### src/rtl/mmio_hub_pkg.sv
// Shared IO map for the MMIO hub: window base, register offsets, STATUS bit layout.
package mmio_hub_pkg;

    localparam logic [31:0] IO_BASE_DEF = 32'hFFFF_F000;

    localparam logic [7:0] OFF_SW     = 8'h00;
    localparam logic [7:0] OFF_KEY    = 8'h40;
    localparam logic [7:0] OFF_STATUS = 8'h44;
    localparam logic [7:0] OFF_TIMER  = 8'h48;
    localparam logic [7:0] OFF_CMP    = 8'h4C;
    localparam logic [7:0] OFF_LED    = 8'h60;
    localparam logic [7:0] OFF_SEG    = 8'h80;

    localparam int ST_BTN_PEND = 0;
    localparam int ST_TMR_HIT  = 1;

    typedef struct packed {
        logic       hit;
        logic       rd;
        logic       wr;
        logic [7:0] off;
    } io_req_t;

    function automatic logic io_window_hit(input logic [23:0] page, input logic [23:0] base_page);
        return page == base_page;
    endfunction

endpackage

### src/rtl/mmio_hub_if.sv
// CPU-side load/store bus into the hub: the CPU is master, the hub is slave.
interface mmio_hub_if;
    logic [31:0] addr;
    logic        rd_en;
    logic        wr_en;
    logic [31:0] wdata;
    logic        mem_sel;
    logic [31:0] io_rdata;
    logic        io_rvalid;

    modport master (
        output addr, rd_en, wr_en, wdata,
        input  mem_sel, io_rdata, io_rvalid
    );

    modport slave (
        input  addr, rd_en, wr_en, wdata,
        output mem_sel, io_rdata, io_rvalid
    );
endinterface

### src/rtl/mmio_hub_edge_event.sv
// Async level -> 2-flop synchroniser -> rising-edge detect -> sticky flag; a new edge beats a clear.
module edge_event (
    input  logic clk,
    input  logic rst,
    input  logic in_i,
    input  logic clr_i,
    output logic flag_o
);
    logic s1_q, s2_q, s3_q;
    logic flag_q, flag_d;

    always_comb begin
        flag_d = flag_q;
        if (s2_q & ~s3_q) begin
            flag_d = 1'b1;
        end else if (clr_i) begin
            flag_d = 1'b0;
        end
    end

    always_ff @(posedge clk) begin
        if (rst) begin
            s1_q   <= 1'b0;
            s2_q   <= 1'b0;
            s3_q   <= 1'b0;
            flag_q <= 1'b0;
        end else begin
            s1_q   <= in_i;
            s2_q   <= s1_q;
            s3_q   <= s2_q;
            flag_q <= flag_d;
        end
    end

    assign flag_o = flag_q;
endmodule

### src/rtl/mmio_hub.sv
// MMIO hub: splits CPU accesses into DMem vs IO and owns switch/key/button/timer/LED/seg registers.
module mmio_hub
    import mmio_hub_pkg::*;
#(
    parameter logic [31:0] IO_BASE = IO_BASE_DEF,
    parameter int          NUM_SW  = 2,
    parameter int          SW_W    = 12,
    parameter int          NUM_LED = 1,
    parameter int          LED_W   = 16,
    parameter int          TIMER_W = 32
) (
    input  logic                     clk,
    input  logic                     rst,
    mmio_hub_if.slave                bus,
    input  logic [NUM_SW*SW_W-1:0]   sw_i,
    input  logic [31:0]              key_i,
    input  logic                     btn_i,
    output logic [NUM_LED*LED_W-1:0] led_o,
    output logic [31:0]              seg_o,
    output logic                     seg_upd_o
);
    io_req_t req;

    always_comb begin
        req.hit = io_window_hit(bus.addr[31:8], IO_BASE[31:8]);
        req.wr  = bus.wr_en & req.hit;
        // a store wins over a simultaneous load; the load gets no response
        req.rd  = bus.rd_en & ~bus.wr_en & req.hit;
        req.off = {bus.addr[7:2], 2'b00};
    end

    assign bus.mem_sel = ~req.hit;

    logic unused_bits;
    assign unused_bits = ^{bus.addr[1:0], bus.wdata};

    logic [NUM_SW*SW_W-1:0]   sw_s1_q, sw_s2_q;
    logic [TIMER_W-1:0]       timer_q, timer_d, cmp_q, cmp_d;
    logic                     tmr_hit_q, tmr_hit_d;
    logic [NUM_LED*LED_W-1:0] led_q, led_d;
    logic [31:0]              seg_q, seg_d;
    logic                     seg_upd_q, seg_upd_d;
    logic [31:0]              io_rdata_q, rdata_mux, status;
    logic                     io_rvalid_q;
    logic                     status_rd;
    logic                     btn_pend;

    assign status_rd = req.rd && (req.off == OFF_STATUS);

    edge_event u_btn (
        .clk    (clk),
        .rst    (rst),
        .in_i   (btn_i),
        .clr_i  (status_rd),
        .flag_o (btn_pend)
    );

    // hit is flagged on the edge where the timer reaches CMP, so it is visible while timer==CMP
    always_comb begin
        timer_d   = timer_q + TIMER_W'(1);
        cmp_d     = cmp_q;
        if (req.wr && req.off == OFF_TIMER) timer_d = bus.wdata[TIMER_W-1:0];
        if (req.wr && req.off == OFF_CMP)   cmp_d   = bus.wdata[TIMER_W-1:0];
        tmr_hit_d = tmr_hit_q;
        if (timer_d == cmp_d) begin
            tmr_hit_d = 1'b1;
        end else if (status_rd) begin
            tmr_hit_d = 1'b0;
        end
    end

    always_comb begin
        led_d     = led_q;
        for (int j = 0; j < NUM_LED; j++) begin
            if (req.wr && req.off == OFF_LED + 8'(4 * j)) led_d[j*LED_W +: LED_W] = bus.wdata[LED_W-1:0];
        end
        seg_upd_d = req.wr && (req.off == OFF_SEG);
        seg_d     = seg_upd_d ? bus.wdata : seg_q;
    end

    always_comb begin
        status              = '0;
        status[ST_BTN_PEND] = btn_pend;
        status[ST_TMR_HIT]  = tmr_hit_q;
        rdata_mux           = '0;
        case (req.off)
            OFF_KEY:    rdata_mux = key_i;
            OFF_STATUS: rdata_mux = status;
            OFF_TIMER:  rdata_mux = 32'(timer_q);
            OFF_CMP:    rdata_mux = 32'(cmp_q);
            OFF_SEG:    rdata_mux = seg_q;
            default:    rdata_mux = '0;
        endcase
        for (int i = 0; i < NUM_SW; i++) begin
            if (req.off == OFF_SW + 8'(4 * i)) rdata_mux = 32'(sw_s2_q[i*SW_W +: SW_W]);
        end
        for (int j = 0; j < NUM_LED; j++) begin
            if (req.off == OFF_LED + 8'(4 * j)) rdata_mux = 32'(led_q[j*LED_W +: LED_W]);
        end
    end

    always_ff @(posedge clk) begin
        if (rst) begin
            sw_s1_q     <= '0;
            sw_s2_q     <= '0;
            timer_q     <= '0;
            cmp_q       <= '1;
            tmr_hit_q   <= 1'b0;
            led_q       <= '0;
            seg_q       <= '0;
            seg_upd_q   <= 1'b0;
            io_rdata_q  <= '0;
            io_rvalid_q <= 1'b0;
        end else begin
            sw_s1_q     <= sw_i;
            sw_s2_q     <= sw_s1_q;
            timer_q     <= timer_d;
            cmp_q       <= cmp_d;
            tmr_hit_q   <= tmr_hit_d;
            led_q       <= led_d;
            seg_q       <= seg_d;
            seg_upd_q   <= seg_upd_d;
            io_rvalid_q <= req.rd;
            if (req.rd) io_rdata_q <= rdata_mux;
        end
    end

    assign bus.io_rdata  = io_rdata_q;
    assign bus.io_rvalid = io_rvalid_q;
    assign led_o         = led_q;
    assign seg_o         = seg_q;
    assign seg_upd_o     = seg_upd_q;
endmodule
### src/flat_wrapper.sv
// flat-port wrapper written by rule: the top's interface ports become plain ports
module mmio_hub_flat import mmio_hub_pkg::*;
#(
    parameter logic [31:0] IO_BASE = IO_BASE_DEF,
    parameter int          NUM_SW  = 2,
    parameter int          SW_W    = 12,
    parameter int          NUM_LED = 1,
    parameter int          LED_W   = 16,
    parameter int          TIMER_W = 32
)
  (clk, rst, sw_i, key_i, btn_i, led_o, seg_o, seg_upd_o, bus_addr, bus_rd_en, bus_wr_en, bus_wdata, bus_mem_sel, bus_io_rdata, bus_io_rvalid);
  mmio_hub_if bus_i ();
  input  logic clk;
  input  logic rst;
  input  logic [NUM_SW*SW_W-1:0] sw_i;
  input  logic [31:0] key_i;
  input  logic btn_i;
  output logic [NUM_LED*LED_W-1:0] led_o;
  output logic [31:0] seg_o;
  output logic seg_upd_o;
  input wire logic [$bits(bus_i.addr)-1:0] bus_addr;
  input wire logic [$bits(bus_i.rd_en)-1:0] bus_rd_en;
  input wire logic [$bits(bus_i.wr_en)-1:0] bus_wr_en;
  input wire logic [$bits(bus_i.wdata)-1:0] bus_wdata;
  output wire logic [$bits(bus_i.mem_sel)-1:0] bus_mem_sel;
  output wire logic [$bits(bus_i.io_rdata)-1:0] bus_io_rdata;
  output wire logic [$bits(bus_i.io_rvalid)-1:0] bus_io_rvalid;
  assign bus_i.addr = bus_addr;
  assign bus_i.rd_en = bus_rd_en;
  assign bus_i.wr_en = bus_wr_en;
  assign bus_i.wdata = bus_wdata;
  assign bus_mem_sel = bus_i.mem_sel;
  assign bus_io_rdata = bus_i.io_rdata;
  assign bus_io_rvalid = bus_i.io_rvalid;
  mmio_hub #(.IO_BASE(IO_BASE), .NUM_SW(NUM_SW), .SW_W(SW_W), .NUM_LED(NUM_LED), .LED_W(LED_W), .TIMER_W(TIMER_W)) u_core (.clk(clk), .rst(rst), .bus(bus_i), .sw_i(sw_i), .key_i(key_i), .btn_i(btn_i), .led_o(led_o), .seg_o(seg_o), .seg_upd_o(seg_upd_o));
endmodule
### config.mk
export PLATFORM = ihp-sg13g2
export DESIGN_NAME = mmio_hub_flat
export DESIGN_NICKNAME = d
export VERILOG_FILES = /design/src/rtl/mmio_hub_pkg.sv /design/src/rtl/mmio_hub_if.sv /design/src/rtl/mmio_hub_edge_event.sv /design/src/rtl/mmio_hub.sv /design/src/flat_wrapper.sv
export SDC_FILE = /design/constraint.sdc
export NUM_CORES = 1
export LEC_CHECK = 0
export BUFFER_PORTS_ARGS = -buffer_cell sg13g2_buf_2
export CORE_MARGIN = 17
export CORE_UTILIZATION = 61
export DETAILED_ROUTE_END_ITERATION = 10
export PLACE_DENSITY_LB_ADDON = 0.15
export SLEW_MARGIN = 30
export SYNTH_ARGS = -nofsm -noshare
export SYNTH_HDL_FRONTEND = slang
export SYNTH_SLANG_ARGS = --single-unit
### constraint.sdc
create_clock -name clk -period 3 [get_ports clk]
set_clock_uncertainty 0.05 [all_clocks]
set_input_delay 0.3 -clock clk [delete_from_list [all_inputs] [get_ports clk]]
set_output_delay 0.3 -clock clk [all_outputs]
set_load 0.01 [all_outputs]
==> results of run 1 <==
worst max-delay path by stage:
stage	cells past startpoint	slack, ns	end
6_report	11	0.47	u_core.tmr_hit_q$_SDFFE_PP0P_
5_1_grt	11	0.30	u_core.tmr_hit_q$_SDFFE_PP0P_
4_1_cts	11	0.55	u_core.tmr_hit_q$_SDFFE_PP0P_
3_5_place_dp	13	0.50	u_core.tmr_hit_q$_SDFFE_PP0P_
3_3_place_gp	13	0.58	u_core.tmr_hit_q$_SDFFE_PP0P_
2_1_floorplan	11	1.0	u_core.tmr_hit_q$_SDFFE_PP0P_
worst max-delay path, cell delays in order, from the launching register on:
cell and delay [ns]:
dfrbpq_1 0.24, nand4_1 0.31, nor4_2 0.40, buf_1 0.24
nand3_1 0.14, xor2_1 0.16, a21oi_1 0.12, xnor2_1 0.15
nand4_1 0.13, a221oi_1 0.18, nand4_1 0.17, o21ai_1 0.11
cells in the mapped netlist:
library cell | count | share of area
and4_1 | 3 | 0.0022
a221oi_1 | 13 | 0.0095
o21ai_1 | 71 | 0.033
tiehi | 1 | 0.00037
nor3_1 | 24 | 0.011
inv_1 | 17 | 0.0047
nor2_1 | 100 | 0.037
buf_16 | 1 | 0.0023
buf_1 | 103 | 0.038
nor4_1 | 14 | 0.0077
mux2_1 | 12 | 0.011
buf_2 | 5 | 0.0023
a22oi_1 | 55 | 0.030
and2_1 | 18 | 0.0082
or4_1 | 3 | 0.0022
buf_4 | 3 | 0.0022
or2_1 | 4 | 0.0018
a21o_1 | 5 | 0.0032
xnor2_1 | 51 | 0.037
dfrbpq_1 | 199 | 0.49
nand2_1 | 199 | 0.073
nor4_2 | 2 | 0.0022
nand3_1 | 74 | 0.034
and3_1 | 5 | 0.0032
nor2b_1 | 80 | 0.037
xor2_1 | 42 | 0.031
nand2b_1 | 35 | 0.016
buf_8 | 3 | 0.0036
nand3b_1 | 2 | 0.0013
or3_1 | 1 | 0.00064
nand4_1 | 36 | 0.020
a21oi_1 | 95 | 0.044
registers in the layout, indices dropped and copies added, names as in the netlist, 16 cells and up:
name and cells:
u_core.sw_s1_q 24, u_core.bus.io_rdata 32, u_core.timer_q 32, u_core.cmp_q 32
u_core.led_o 16, u_core.seg_o 32, u_core.sw_s2_q 24
routing by layer:
layer | track usage | up-vias
Metal5 | 0 | -
Metal4 | 0.0229 | 4
Metal3 | 0.204 | 588
Metal2 | 0.372 | 4768
Metal1 | - | 5229
logic make-up after synthesis:
logic type,after synthesis,share of synthesized area
xor gates and xnor gates,93,0.0682
DFF,199,0.492
muxes,12,0.0110
other,1,0.000367
buffers and inverters,132,0.0528
AOI/OAI and AO/OA,239,0.119
and+or+nand+nor,600,0.256
cell type report:
class,instances,area (um^2)
Inverter,17,92.5
Clock buffer,49,1500
Fill cell,1354,7080
Multi-Input combinational cell,944,9000
Clock inverter,7,38.1
Sequential cell,199,9750
Tie cell,199,1440
Timing Repair Buffer,337,2980
per-stage QoR:
stage	instances	hold slack, ns	instance area, um^2	total power [mW]
2_1_floorplan	1474	0.196	21200	3.74
3_3_place_gp	1679	0.198	23000	3.85
3_5_place_dp	1679	0.199	23000	3.85
4_1_cts	1744	0.0000487	24700	6.25
5_1_grt	1752	0.00434	24800	6.40
6_report	1752	0.0284	24800	6.26
power breakdown:
part,total [mW],internal (mW),switching [mW]
combinational,0.270,0.111,0.159
clock,2.42,1.59,0.829
sequential,3.57,3.56,0.00799
==> metrics.md, run 1 <==
| Metric | Value |
|---|---|
| Initial antenna violation count | `0` |
| Root Buffer Master | `buf_8` |
| Max-cap viol count | `0` |
| Die X | `~210 um` |
| Core Region | `about 32000 um^2` |
| Post-CTS Setup Repair Bufs | `0` |
| Global-route wire length before repair | `approximately 75000 um` |
| GRT Residual Overflow | `0` |
| Reg-to-reg critical path startpoint | `u_core.timer_q[10]$_SDFF_PP0_` |
| Gpl congestion | `0.596` |
| Outcome | `complete, but fails checks` |
| Area Overhead vs Synth | `25.3%` |
| Starting density of the core | `0.621` |
| Tightest Pin Transition | `~0.60 ns` |
| Hold Crit Class | `primary input to flop` |
| CTS Sinks | `between 150 and 200` |
| Violated checks | `fanout limit` |
| DPL Wire Length | `roughly 40000 um` |
| Reg2reg path depth | `11` |
| Clock Latency Late Sink | `slightly below 0.4 ns` |
| Critical Path AT | `2.71 ns` |
| Commonest cells after routing, fill and taps aside | `207 x buf_2, 199 x nand2_1, 199 x dfrbpq_1, 199 x tiehi, 112 x buf_1` |
| Worst r2r dst | `u_core.tmr_hit_q$_SDFFE_PP0P_` |
| Final wirelength | `~51000 um` |
| CTS tree | `done` |
| Via density | `about 6.0` |
| Max H-tree Level | `5` |
| RSZ-0062 raised after global routing | `false` |
| Post-cts sizing count | `0` |
| Vias | `about 11000` |
| Most common cell after layout, fill and taps aside | `buf_2` |
| Clk pin slew, worst setup/hold paths | `about 0.030 ns` |
| WHS Endpoint | `u_core.sw_s1_q[3]$_SDFF_PP0_` |
| P_leak | `604 nW` |
| Final hold vios | `0` |
| Max-slew violations | `0` |
| YS warnings | `1` |
| CP Class | `flop to flop` |
| Drc violations | `0` |
| Setup crit start | `u_core.timer_q[10]$_SDFF_PP0_` |
| CTS Hold Buffers Added | `9` |
| Utilization after layout | `0.778` |
| Die area | `roughly 46000 um^2` |
| Wire length on Metal4 | `a little under 5000 um` |
| Total iterations of the first detailed-routing run | `6` |
| VDD IR-drop max | `about 13000 uV` |
| # nets final | `between 1500 and 2000` |
| CP Data Required Time | `approximately 3.2 ns` |
| R2R Setup Slk | `roughly 0.47 ns` |
| Metal3 WL post-DR | `20300 um` |
| Post-route minimum period | `about 2.5 ns` |
| Cell Area, Synth | `slightly below 20000 um^2` |
| DIE HEIGHT | `about 210 um` |
| Pins over their fanout limit | `1` |
| Total GRT Usage | `0.145` |
| Ant diodes | `0` |
| Worst Hold Launch | `sw_i[3]` |
| Largest net degree at the start of global routing | `17` |
| Top sig layer | `Metal5` |
| Number of well taps | `0` |
| Avg Synthesized Cell Area | `between 15 and 20 um^2` |
| Max Clock Freq | `roughly 0.40 GHz` |
| Fin crit share | `0.843` |
| TritonCTS Buffers | `49` |
| Worst Path Max Fanout | `7` |
| Final Setup Violations | `0` |
| DRT iter0 DRCs | `811` |
| # IOs | `~210` |
| Synth Instances | `roughly 1300` |
| Sequential share of the synthesized area | `0.492` |
| Hold Path Depth | `2` |
| Clock buffer depth | `3` |
| I/O Buffers | `~210` |
| Register bit count reported by yosys | `roughly 200` |
| CP startpoint kind | `flop` |
| Relative slew slack | `0.759` |
| Pre-CTS WS | `0.503 ns` |
| Fraction of layout cells with a size suffix above 1 | `0.148` |
| Synth unique cells | `32` |
| Row cnt | `47` |
| CP endpoint kind | `flop` |
| Setup tns final | `0 ns` |
| Routed Metal2 length | `25400 um` |
| Cell Pwr Density | `between 200 and 300 nW/um^2` |
| Number of routed nets with antenna violations | `0` |
| Vias in the first global route | `10400` |
| Final setup margin | `between 0.4 and 0.5 ns` |
| WL/cell | `slightly below 30 um` |
(Power assumes the default switching activity.)
==> run 2: changes to the inputs <==
--- a/config.mk
+++ b/config.mk
@@ -5,9 +5,10 @@
 export SDC_FILE = /design/constraint.sdc
 export NUM_CORES = 1
 export LEC_CHECK = 0
+export ABC_AREA = 1
 export BUFFER_PORTS_ARGS = -buffer_cell sg13g2_buf_2
 export CORE_MARGIN = 17
-export CORE_UTILIZATION = 61
+export CORE_UTILIZATION = 51
 export DETAILED_ROUTE_END_ITERATION = 10
 export PLACE_DENSITY_LB_ADDON = 0.15
 export SLEW_MARGIN = 30
==> constraint.sdc (replaced) <==
create_clock -name clk -period 2.1 [get_ports clk]
set_clock_uncertainty 0.05 [all_clocks]
set_input_delay 0.21 -clock clk [delete_from_list [all_inputs] [get_ports clk]]
set_output_delay 0.21 -clock clk [all_outputs]
set_load 0.01 [all_outputs]
==> metrics.md, run 2 <==
| Metric | Value |
|---|---|
| Die area | `50300 um^2 (was 45900 um^2)` |
| Switch Pwr | `1.39 mW (was 0.997 mW)` |
| WL/cell | `25.4 um (was 28.9 um)` |
| Power share of the clock group | `0.387 (was 0.386)` |
| Reg2reg path depth | `20 (was 11)` |
| Fin crit share | `1.30 (was 0.843)` |
| Gate power share | `0.041 (was 0.043)` |
| Ranking of synthesized cells by area | `dfrbpq_1 53%, nand2_1 8.0%, o21ai_1 6.4% (was dfrbpq_1 49%, nand2_1 7.3%, a21oi_1 4.4%)` |
| Drc violations | `0 (unchanged)` |
| Clk pin slew, worst setup/hold paths | `0.03 ns (about the same)` |
| Multi-input logic area | `7640 um^2 (was 9000 um^2)` |
| Crit-path max cell delay | `0.21 ns (was 0.40 ns)` |
| Vias in the first global route | `10600 (was 10400)` |
| # nets final | `2073 (was 1872)` |
| GRT Residual Overflow | `0 (unchanged)` |
| Avg Synthesized Cell Area | `15.1 um^2 (was 15.5 um^2)` |
| Cell Area, Synth | `18500 um^2 (was 19800 um^2)` |
| WHS Endpoint | `u_core.seg_o[17]$_SDFFE_PP0P_ (was u_core.sw_s1_q[3]$_SDFF_PP0_)` |
| Core Region | `35100 um^2 (was 31900 um^2)` |
| Cell Pwr Density | `346 nW/um^2 (was 252 nW/um^2)` |
| Crit path cell chain | `nand3_1 > nor3_2 > nand4_1 > buf_2 > nor3_2 > nand4_1 > nor3_2 > nand4_1 > nor3_2 > nand4_1 > buf_2 > nor3_2 > nand4_1 > nand3_1 > nand3_1 > nand2_2 > nand2_2 > nor2b_2 > nand3_1 > a21oi_2 (was nand4_1 > nor4_2 > buf_1 > nand3_1 > xor2_1 > a21oi_1 > xnor2_1 > nand4_1 > a221oi_1 > nand4_1 > o21ai_1)` |
| Worst Hold Launch | `bus_wdata[17] (was sw_i[3])` |
| Top-count cell post-synth | `nand2_1` |
| YS warnings | `1 (unchanged)` |
| Max H-tree Level | `5 (unchanged)` |
| # IOs | `208 (unchanged)` |
| Area Overhead vs Synth | `39.8% (was 25.3%)` |
| Final Setup Violations | `11 (was 0)` |
| Area share of the largest cell type after synthesis | `0.528 (was 0.492)` |
| CP bufs+invs | `2 (was 1)` |
| Pins over their fanout limit | `1 (unchanged)` |
| Die X | `224 um (was 214 um)` |
| Tightest Pin Transition | `0.440 ns (was 0.603 ns)` |
| Internal power | `7.53 mW (was 5.27 mW)` |
| Row cnt | `49 (was 47)` |
| Relative slew slack | `0.825 (was 0.759)` |
| DPL Wire Length | `39500 um (was 40200 um)` |
| DIE HEIGHT | `224 um (was 214 um)` |
| Most common cell after layout, fill and taps aside | `buf_1 (was buf_2)` |
| Critical Path AT | `2.93 ns (was 2.71 ns)` |
| Commonest cells after routing, fill and taps aside | `280 x buf_1, 230 x buf_2, 199 x tiehi, 196 x nand2_1, 196 x dfrbpq_1 (was 207 x buf_2, 199 x nand2_1, 199 x dfrbpq_1, 199 x tiehi, 112 x buf_1)` |
| Clock Latency Late Sink | `0.38 ns (was 0.39 ns)` |
| CP Data Required Time | `2.30 ns (was 3.18 ns)` |
| Clock buffer depth | `3 (unchanged)` |
| RSZ-0062 raised after global routing | `true (was false)` |
| Max-slew violations | `0 (unchanged)` |
| Final wirelength | `49700 um (was 50600 um)` |
| Family with the most delay on the worst path | `simple AND/OR/NAND/NOR gates (unchanged)` |
| Worst Path Max Fanout | `4 (was 7)` |
| Sw Share | `0.156 (was 0.159)` |
| Number of well taps | `0 (unchanged)` |
| Setup tns final | `-2.72 ns (was 0 ns)` |
| Violated checks | `fanout limit, setup timing (was fanout limit)` |
| Ant diodes | `0 (unchanged)` |
| Critical Path Stages | `20 (was 11)` |
| Worst r2r dst | `u_core.tmr_hit_q$_SDFFE_PP0P_ (unchanged)` |
| Max-cap viol count | `0 (unchanged)` |
| Hold Crit Class | `primary input to flop (unchanged)` |
| CP startpoint kind | `flop (unchanged)` |
| Total GRT Usage | `0.129 (was 0.145)` |
| Total iterations of the first detailed-routing run | `5 (was 6)` |
| Vias | `10600 (about the same)` |
| Final setup margin | `-0.633 ns (was 0.470 ns)` |
| TritonCTS Buffers | `49 (unchanged)` |
| Starting density of the core | `0.525 (was 0.621)` |
| Max Clock Freq | `0.366 GHz (was 0.395 GHz)` |
| Initial antenna violation count | `0 (unchanged)` |
| Sequential share of the synthesized area | `0.528 (was 0.492)` |
| R2R Setup Slk | `-0.63 ns (was 0.47 ns)` |
| Synth Instances | `1219 (was 1276)` |
| Gpl congestion | `0.537 (was 0.596)` |
| Via density | `5.41 (was 6.04)` |
| Area after DPL | `23400 um^2 (was 23000 um^2)` |
| Largest net degree at the start of global routing | `17 (unchanged)` |
| Post-synth top area cell | `dfrbpq_1 (unchanged)` |
| CTS tree | `done (unchanged)` |
| Final hold vios | `0 (unchanged)` |
| Top cell types by occurrence after synthesis | `204 x nand2_1, 199 x dfrbpq_1, 130 x o21ai_1 (was 199 x dfrbpq_1, 199 x nand2_1, 103 x buf_1)` |
| Fraction of layout cells with a size suffix above 1 | `0.166 (was 0.148)` |
| CTS Sinks | `199 (unchanged)` |
| Top_reg_cell synth | `dfrbpq_1 (unchanged)` |
| Global-route wire length before repair | `74900 um (was 75100 um)` |
| Hold Path Depth | `3 (was 2)` |
| P_leak | `744 nW (was 604 nW)` |
| Reg-to-reg critical path startpoint | `u_core.timer_q[1]$_SDFF_PP0_ (was u_core.timer_q[10]$_SDFF_PP0_)` |
| I/O Buffers | `205 (unchanged)` |
| Synth unique cells | `29 (was 32)` |
| CP endpoint kind | `flop (unchanged)` |
| Post-route minimum period | `2.73 ns (was 2.53 ns)` |
| VDD IR-drop max | `11100 uV (was 13000 uV)` |
| Slowest cell on crit path | `dfrbpq_2 (was nor4_2)` |
| Register bit count reported by yosys | `199 (unchanged)` |
| Root Buffer Master | `buf_8 (unchanged)` |
| Sequential Power Share | `0.572 (was 0.570)` |
| Number of routed nets with antenna violations | `0 (unchanged)` |
| Outcome | `complete, but fails checks (unchanged)` |
| Sequential cell area | `9750 um^2 (about the same)` |
| CP Class | `flop to flop (unchanged)` |
| DRT iter0 DRCs | `562 (was 811)` |
| Fillers | `1660 (was 1354)` |
| Post-layout instance area | `25800 um^2 (was 24800 um^2)` |
==> run 2: changes by cell type after synthesis, sizes merged, moves of 5 or more <==
cell | previous run | this run
xor2 | 42 | 5
xnor2 | 51 | 14
buf | 115 | 73
nor4 | 16 | 7
and2 | 18 | 23
nand2b | 35 | 27
inv | 17 | 107
nor2 | 100 | 78
and3 | 5 | 0
nand3 | 74 | 46
nand2 | 199 | 208
o21ai | 71 | 130
mux2 | 12 | 0
==> run 2: final cells by class <==
cell class	count	area share
Clock buffer	49	0.0583
Clock inverter	7	0.00148
Inverter	107	0.0227
Multi-Input combinational cell	839	0.296
Sequential cell	199	0.378
Tie cell	199	0.0560
Timing Repair Buffer	553	0.187
==> run 2: what timing repair did <==
item                       in CTS  in global routing
hold buffers                   36                  0
hold endpoints to repair       37                  0
resized for setup               9                 15
setup buffers                  16                  9
gates cloned                    0                  0
pin swaps                       1                 16
setup endpoints to repair      10                 13
==> run 2: worst max-delay path by stage <==
stage / startpoint / to
floorplan: u_core.timer_q[0]$_SDFF_PP0_ / u_core.tmr_hit_q$_SDFFE_PP0P_
global placement: bus_addr[29] / u_core.tmr_hit_q$_SDFFE_PP0P_
detailed placement: bus_addr[11] / u_core.tmr_hit_q$_SDFFE_PP0P_
CTS: u_core.timer_q[0]$_SDFF_PP0_ / u_core.tmr_hit_q$_SDFFE_PP0P_
global route: u_core.timer_q[1]$_SDFF_PP0_ / u_core.tmr_hit_q$_SDFFE_PP0P_
finish: u_core.timer_q[1]$_SDFF_PP0_ / u_core.tmr_hit_q$_SDFFE_PP0P_
==> run 2: metrics by stage <==
| step | power [mW] | utilization | hold slack, ns | cells | worst slack (ns) |
|---|---|---|---|---|---|
| 2_1_floorplan | 5.29 | - | 0.196 | 1417 | -0.412 |
| 3_3_place_gp | 5.45 | 0.667 | 0.198 | 1840 | -0.685 |
| 3_5_place_dp | 5.45 | 0.667 | 0.198 | 1840 | -0.702 |
| 4_1_cts | 8.91 | 0.732 | 0.000880 | 1948 | -0.507 |
| 5_1_grt | 9.13 | 0.734 | 0.00903 | 1953 | -0.845 |
| 6_report | 8.92 | 0.734 | 0.0108 | 1953 | -0.633 |
==> run 2: cell families (layout without fill, tap and decap cells) <==
logic type	after synthesis	after routing	synth area share
xor gates and xnor gates	19	19	0.0149
and+or+nand+nor	529	529	0.243
AOI/OAI and AO/OA	291	291	0.152
buffers and inverters	180	716	0.0614
DFF	199	199	0.528
other	1	199	0.000393
==> run 2: power groups by stage <==
stage	Combinational (mW)	Sequential, mW	Clock, mW
final	0.364	5.11	3.45
after global routing	0.400	5.10	3.63
after CTS	0.349	5.10	3.46
after detailed placement	0.306	5.15	0
after global placement	0.301	5.15	0
after floorplan	0.148	5.14	0
==> run 2: routing by layer <==
| layer | track usage | wire (um) |
|---|---|---|
| Metal3 | 0.209 | 22400 |
| Metal5 | 0 | 36 |
| Metal4 | 0.00365 | 2490 |
| Metal2 | 0.314 | 24800 |
==> run 2: worst register-to-register path, delay by kind of cell, from the launching register on <==
kind	cells	stage delay (ns)
buffers and inverters	2	0.23
flip-flops	1	0.21
AND/OR/NAND/NOR	17	2.05
AO/OA/AOI/OAI	1	0.07
==> run 3: changes to the inputs <==
--- a/config.mk
+++ b/config.mk
@@ -10,8 +10,10 @@
 export CORE_MARGIN = 17
 export CORE_UTILIZATION = 51
 export DETAILED_ROUTE_END_ITERATION = 10
+export GPL_TIMING_DRIVEN = 0
 export PLACE_DENSITY_LB_ADDON = 0.15
 export SLEW_MARGIN = 30
 export SYNTH_ARGS = -nofsm -noshare
 export SYNTH_HDL_FRONTEND = slang
+export SYNTH_HIERARCHICAL = 1
 export SYNTH_SLANG_ARGS = --single-unit
==> metrics.md, run 3 <==
| Metric | Value |
|---|---|
| TritonCTS Buffers | `49 (unchanged)` |
| Largest net degree at the start of global routing | `17 (unchanged)` |
| GRT Metal2 Usage | `0.321 (was 0.314)` |
| Post-route minimum period | `3.17 ns (was 2.73 ns)` |
| Starting density of the core | `0.521 (was 0.525)` |
| Setup crit start | `u_core/timer_q[0]$_SDFF_PP0_ (was u_core.timer_q[1]$_SDFF_PP0_)` |
| Layout Cells excl Fill | `1837 (was 1953)` |
| Post-synth top area cell | `dfrbpq_1 (unchanged)` |
| Vias in the first global route | `10200 (was 10600)` |
| Most common cell after layout, fill and taps aside | `buf_2 (was buf_1)` |
| YS warnings | `5 (was 1)` |
| WL/cell | `28.8 um (was 25.4 um)` |
| Relative slew slack | `0.838 (was 0.825)` |
| DRT iter0 DRCs | `814 (was 562)` |
| Total GRT Usage | `0.136 (was 0.129)` |
| Violated checks | `fanout limit, setup timing (unchanged)` |
| Top_reg_cell synth | `dfrbpq_1 (unchanged)` |
| Outcome | `complete, but fails checks (unchanged)` |
| DPL Wire Length | `40800 um (was 39500 um)` |
| VDD IR-drop max | `10500 uV (was 11100 uV)` |
| Metal3 WL post-DR | `24200 um (was 22400 um)` |
| CP Data Required Time | `2.29 ns (was 2.30 ns)` |
| CP endpoint kind | `flop (unchanged)` |
| Grt Metal3 use | `0.228 (was 0.209)` |
| CP bufs+invs | `29 (was 2)` |
| Hold Crit Class | `primary input to flop (unchanged)` |
| Die area | `49700 um^2 (was 50300 um^2)` |
| Synth Instances | `1190 (was 1219)` |
| P_leak | `770 nW (was 744 nW)` |
| Slowest cell on crit path | `dfrbpq_2 (unchanged)` |
| Crit-path max cell delay | `0.19 ns (was 0.21 ns)` |
| Family with the most delay on the worst path | `buffers and inverters (was simple AND/OR/NAND/NOR gates)` |
| Tightest Pin Transition | `0.407 ns (was 0.440 ns)` |
| Critical Path AT | `3.36 ns (was 2.93 ns)` |
| # nets final | `1956 (was 2073)` |
| Clk pin slew, worst setup/hold paths | `0.03 ns (about the same)` |
| Global-route wire length before repair | `75100 um (was 74900 um)` |
| CTS Sinks | `199 (unchanged)` |
| Row cnt | `49 (unchanged)` |
| Wire length on Metal4 | `4650 um (was 2490 um)` |
| Hold_ws | `0.0227 ns (was 0.0108 ns)` |
| CP startpoint kind | `flop (unchanged)` |
| Number of routed nets with antenna violations | `0 (unchanged)` |
| Final hold vios | `0 (unchanged)` |
| Max H-tree Level | `5 (unchanged)` |
| Routed Metal2 length | `24000 um (was 24800 um)` |
| Number of well taps | `0 (unchanged)` |
| Worst Path Max Fanout | `2 (was 4)` |
| Final Setup Violations | `13 (was 11)` |
| Final wirelength | `53000 um (was 49700 um)` |
| Fin crit share | `1.51 (was 1.30)` |
| Sequential share of the synthesized area | `0.535 (was 0.528)` |
| DIE HEIGHT | `223 um (was 224 um)` |
| Top cell types by occurrence after synthesis | `199 x dfrbpq_1, 198 x nand2_1, 101 x a21oi_1, 101 x o21ai_1, 99 x nor2_1 (was 204 x nand2_1, 199 x dfrbpq_1, 130 x o21ai_1)` |
| Reg-to-reg critical path startpoint | `u_core/timer_q[0]$_SDFF_PP0_ (was u_core.timer_q[1]$_SDFF_PP0_)` |
| Ant diodes | `0 (unchanged)` |
| Area share of the largest cell type after synthesis | `0.535 (was 0.528)` |
| Max Clock Freq | `0.316 GHz (was 0.366 GHz)` |
| Clock buffer depth | `3 (unchanged)` |
| Register bit count reported by yosys | `199 (unchanged)` |
| Synth unique cells | `31 (was 29)` |
| Ranking of synthesized cells by area | `dfrbpq_1 54%, nand2_1 7.9%, a21oi_1 5.0% (was dfrbpq_1 53%, nand2_1 8.0%, o21ai_1 6.4%)` |
| Final setup margin | `-1.07 ns (was -0.633 ns)` |
| Utilization after layout | `0.721 (was 0.734)` |
| Initial antenna violation count | `0 (unchanged)` |
| Gpl congestion | `0.516 (was 0.537)` |
| Drc violations | `0 (unchanged)` |
| Worst Hold Launch | `key_i[14] (was bus_wdata[17])` |
| Commonest cells after routing, fill and taps aside | `217 x buf_2, 199 x tiehi, 196 x dfrbpq_1, 183 x nand2_1, 173 x buf_1 (was 280 x buf_1, 230 x buf_2, 199 x tiehi, 196 x nand2_1, 196 x dfrbpq_1)` |
| Most used cell, CP | `buf_1` |
| Fraction of layout cells with a size suffix above 1 | `0.182 (was 0.166)` |
| Die X | `223 um (was 224 um)` |
| Cell Area, Synth | `18200 um^2 (was 18500 um^2)` |
| Via density | `5.79 (was 5.41)` |
| Cells after DPL | `1655 (was 1840)` |
| Vias | `10600 (about the same)` |
| Avg Synthesized Cell Area | `15.3 um^2 (was 15.1 um^2)` |
| Pre-CTS WS | `-1.81 ns (was -0.702 ns)` |
| Clock Latency Late Sink | `0.38 ns (about the same)` |
| Metal4 Track Usage GR | `0.00654 (was 0.00365)` |
| Core Region | `34900 um^2 (was 35100 um^2)` |
| Pins over their fanout limit | `1 (unchanged)` |
| RSZ-0062 raised after global routing | `true (unchanged)` |
| Busiest layer in global routing | `Metal2 (unchanged)` |
| Max-cap viol count | `0 (unchanged)` |
| Root Buffer Master | `buf_8 (unchanged)` |
| GRT Residual Overflow | `0 (unchanged)` |
| CP Class | `flop to flop (unchanged)` |
| Top-count cell post-synth | `dfrbpq_1 (was nand2_1)` |
| CTS tree | `done (unchanged)` |
| Area Overhead vs Synth | `38.4% (was 39.8%)` |
| Cell Pwr Density | `355 nW/um^2 (was 346 nW/um^2)` |
| # IOs | `208 (unchanged)` |
| Total iterations of the first detailed-routing run | `5 (unchanged)` |
| Max-slew violations | `0 (unchanged)` |
| I/O Buffers | `204 (was 205)` |
## run 3: changes by cell type in the layout (fill, tap and decap cells not counted), moves of 9 or more
cell / before / now
buf_2: 230 / 217
nand2_1: 196 / 183
o21ai_1: 130 / 101
dlygate4sd3_1: 36 / 62
a21o_1: 2 / 14
buf_1: 280 / 173
nor2_1: 75 / 91
a21oi_1: 89 / 98
nand4_1: 39 / 22
nor2b_1: 75 / 66
inv_1: 113 / 98
## run 3: routing by layer
| metal | vias up | part of all wire |
|---|---|---|
| Metal1 | 5223 | - |
| Metal3 | 608 | 0.46 |
| Metal2 | 4791 | 0.45 |
| Metal5 | - | 0.0025 |
| Metal4 | 22 | 0.088 |
## run 3: report_power, final
group | total, mW | switching, mW | internal, mW
clock network | 3.48 | 1.20 | 2.28
logic | 0.367 | 0.195 | 0.171
registers | 5.10 | 0.0116 | 5.09
total | 8.95 | 1.41 | 7.54
## run 3: worst paths after layout
kind / to / slack (ns) / depth (start not counted)
max reg2reg: u_core/timer_q[8]$_SDFF_PP0_ / -1.07 / 36
min reg2reg: u_core/sw_s2_q[20]$_SDFF_PP0_ / 0.21 / 1
min: u_core/bus.io_rdata[14]$_SDFFE_PP0P_ / 0.02 / 3
max: u_core/timer_q[8]$_SDFF_PP0_ / -1.07 / 36
## run 3: what timing repair did
action                                  CTS  global route
endpoints found under the setup margin   28            37
pin swaps                                18            29
setup buffers                            30            37
endpoints found under the hold margin    70             9
gates resized for setup                  30            25
hold buffers                             55             7
## run 3: layout make-up
type	count	area (um^2)
timing repair buffer	393	3860
buffer	71	613
tie	199	1440
fill	1659	9730
sequential	199	9750
clock inverter	7	38.1
clock buffer	50	1510
multi-input combinational	821	7450
inverter	97	539
## run 3: logic make-up after synthesis
group / synth area share
compound gates: 0.151
simple gates: 0.236
buf+inv: 0.0624
other cells: 0.000797
xor+xnor: 0.0143
flops: 0.535
## run 3: worst min-delay path, delay by kind of cell
kind	cells	cell delay, ns
AO/OA/AOI/OAI	2	0.12
buffers and inverters	1	0.05
## run 3: stage by stage
| step | power [mW] | cell area [um^2] | setup TNS [ns] |
|---|---|---|---|
| final | 8.95 | 25200 | -5.33 |
| after global routing | 9.15 | 25200 | -7.60 |
| after CTS | 8.94 | 24700 | -4.26 |
| after detailed placement | 5.43 | 22000 | -29.84 |
| after global placement | 5.41 | 21500 | -11.24 |
| after floorplan | 5.27 | 19600 | -1.40 |
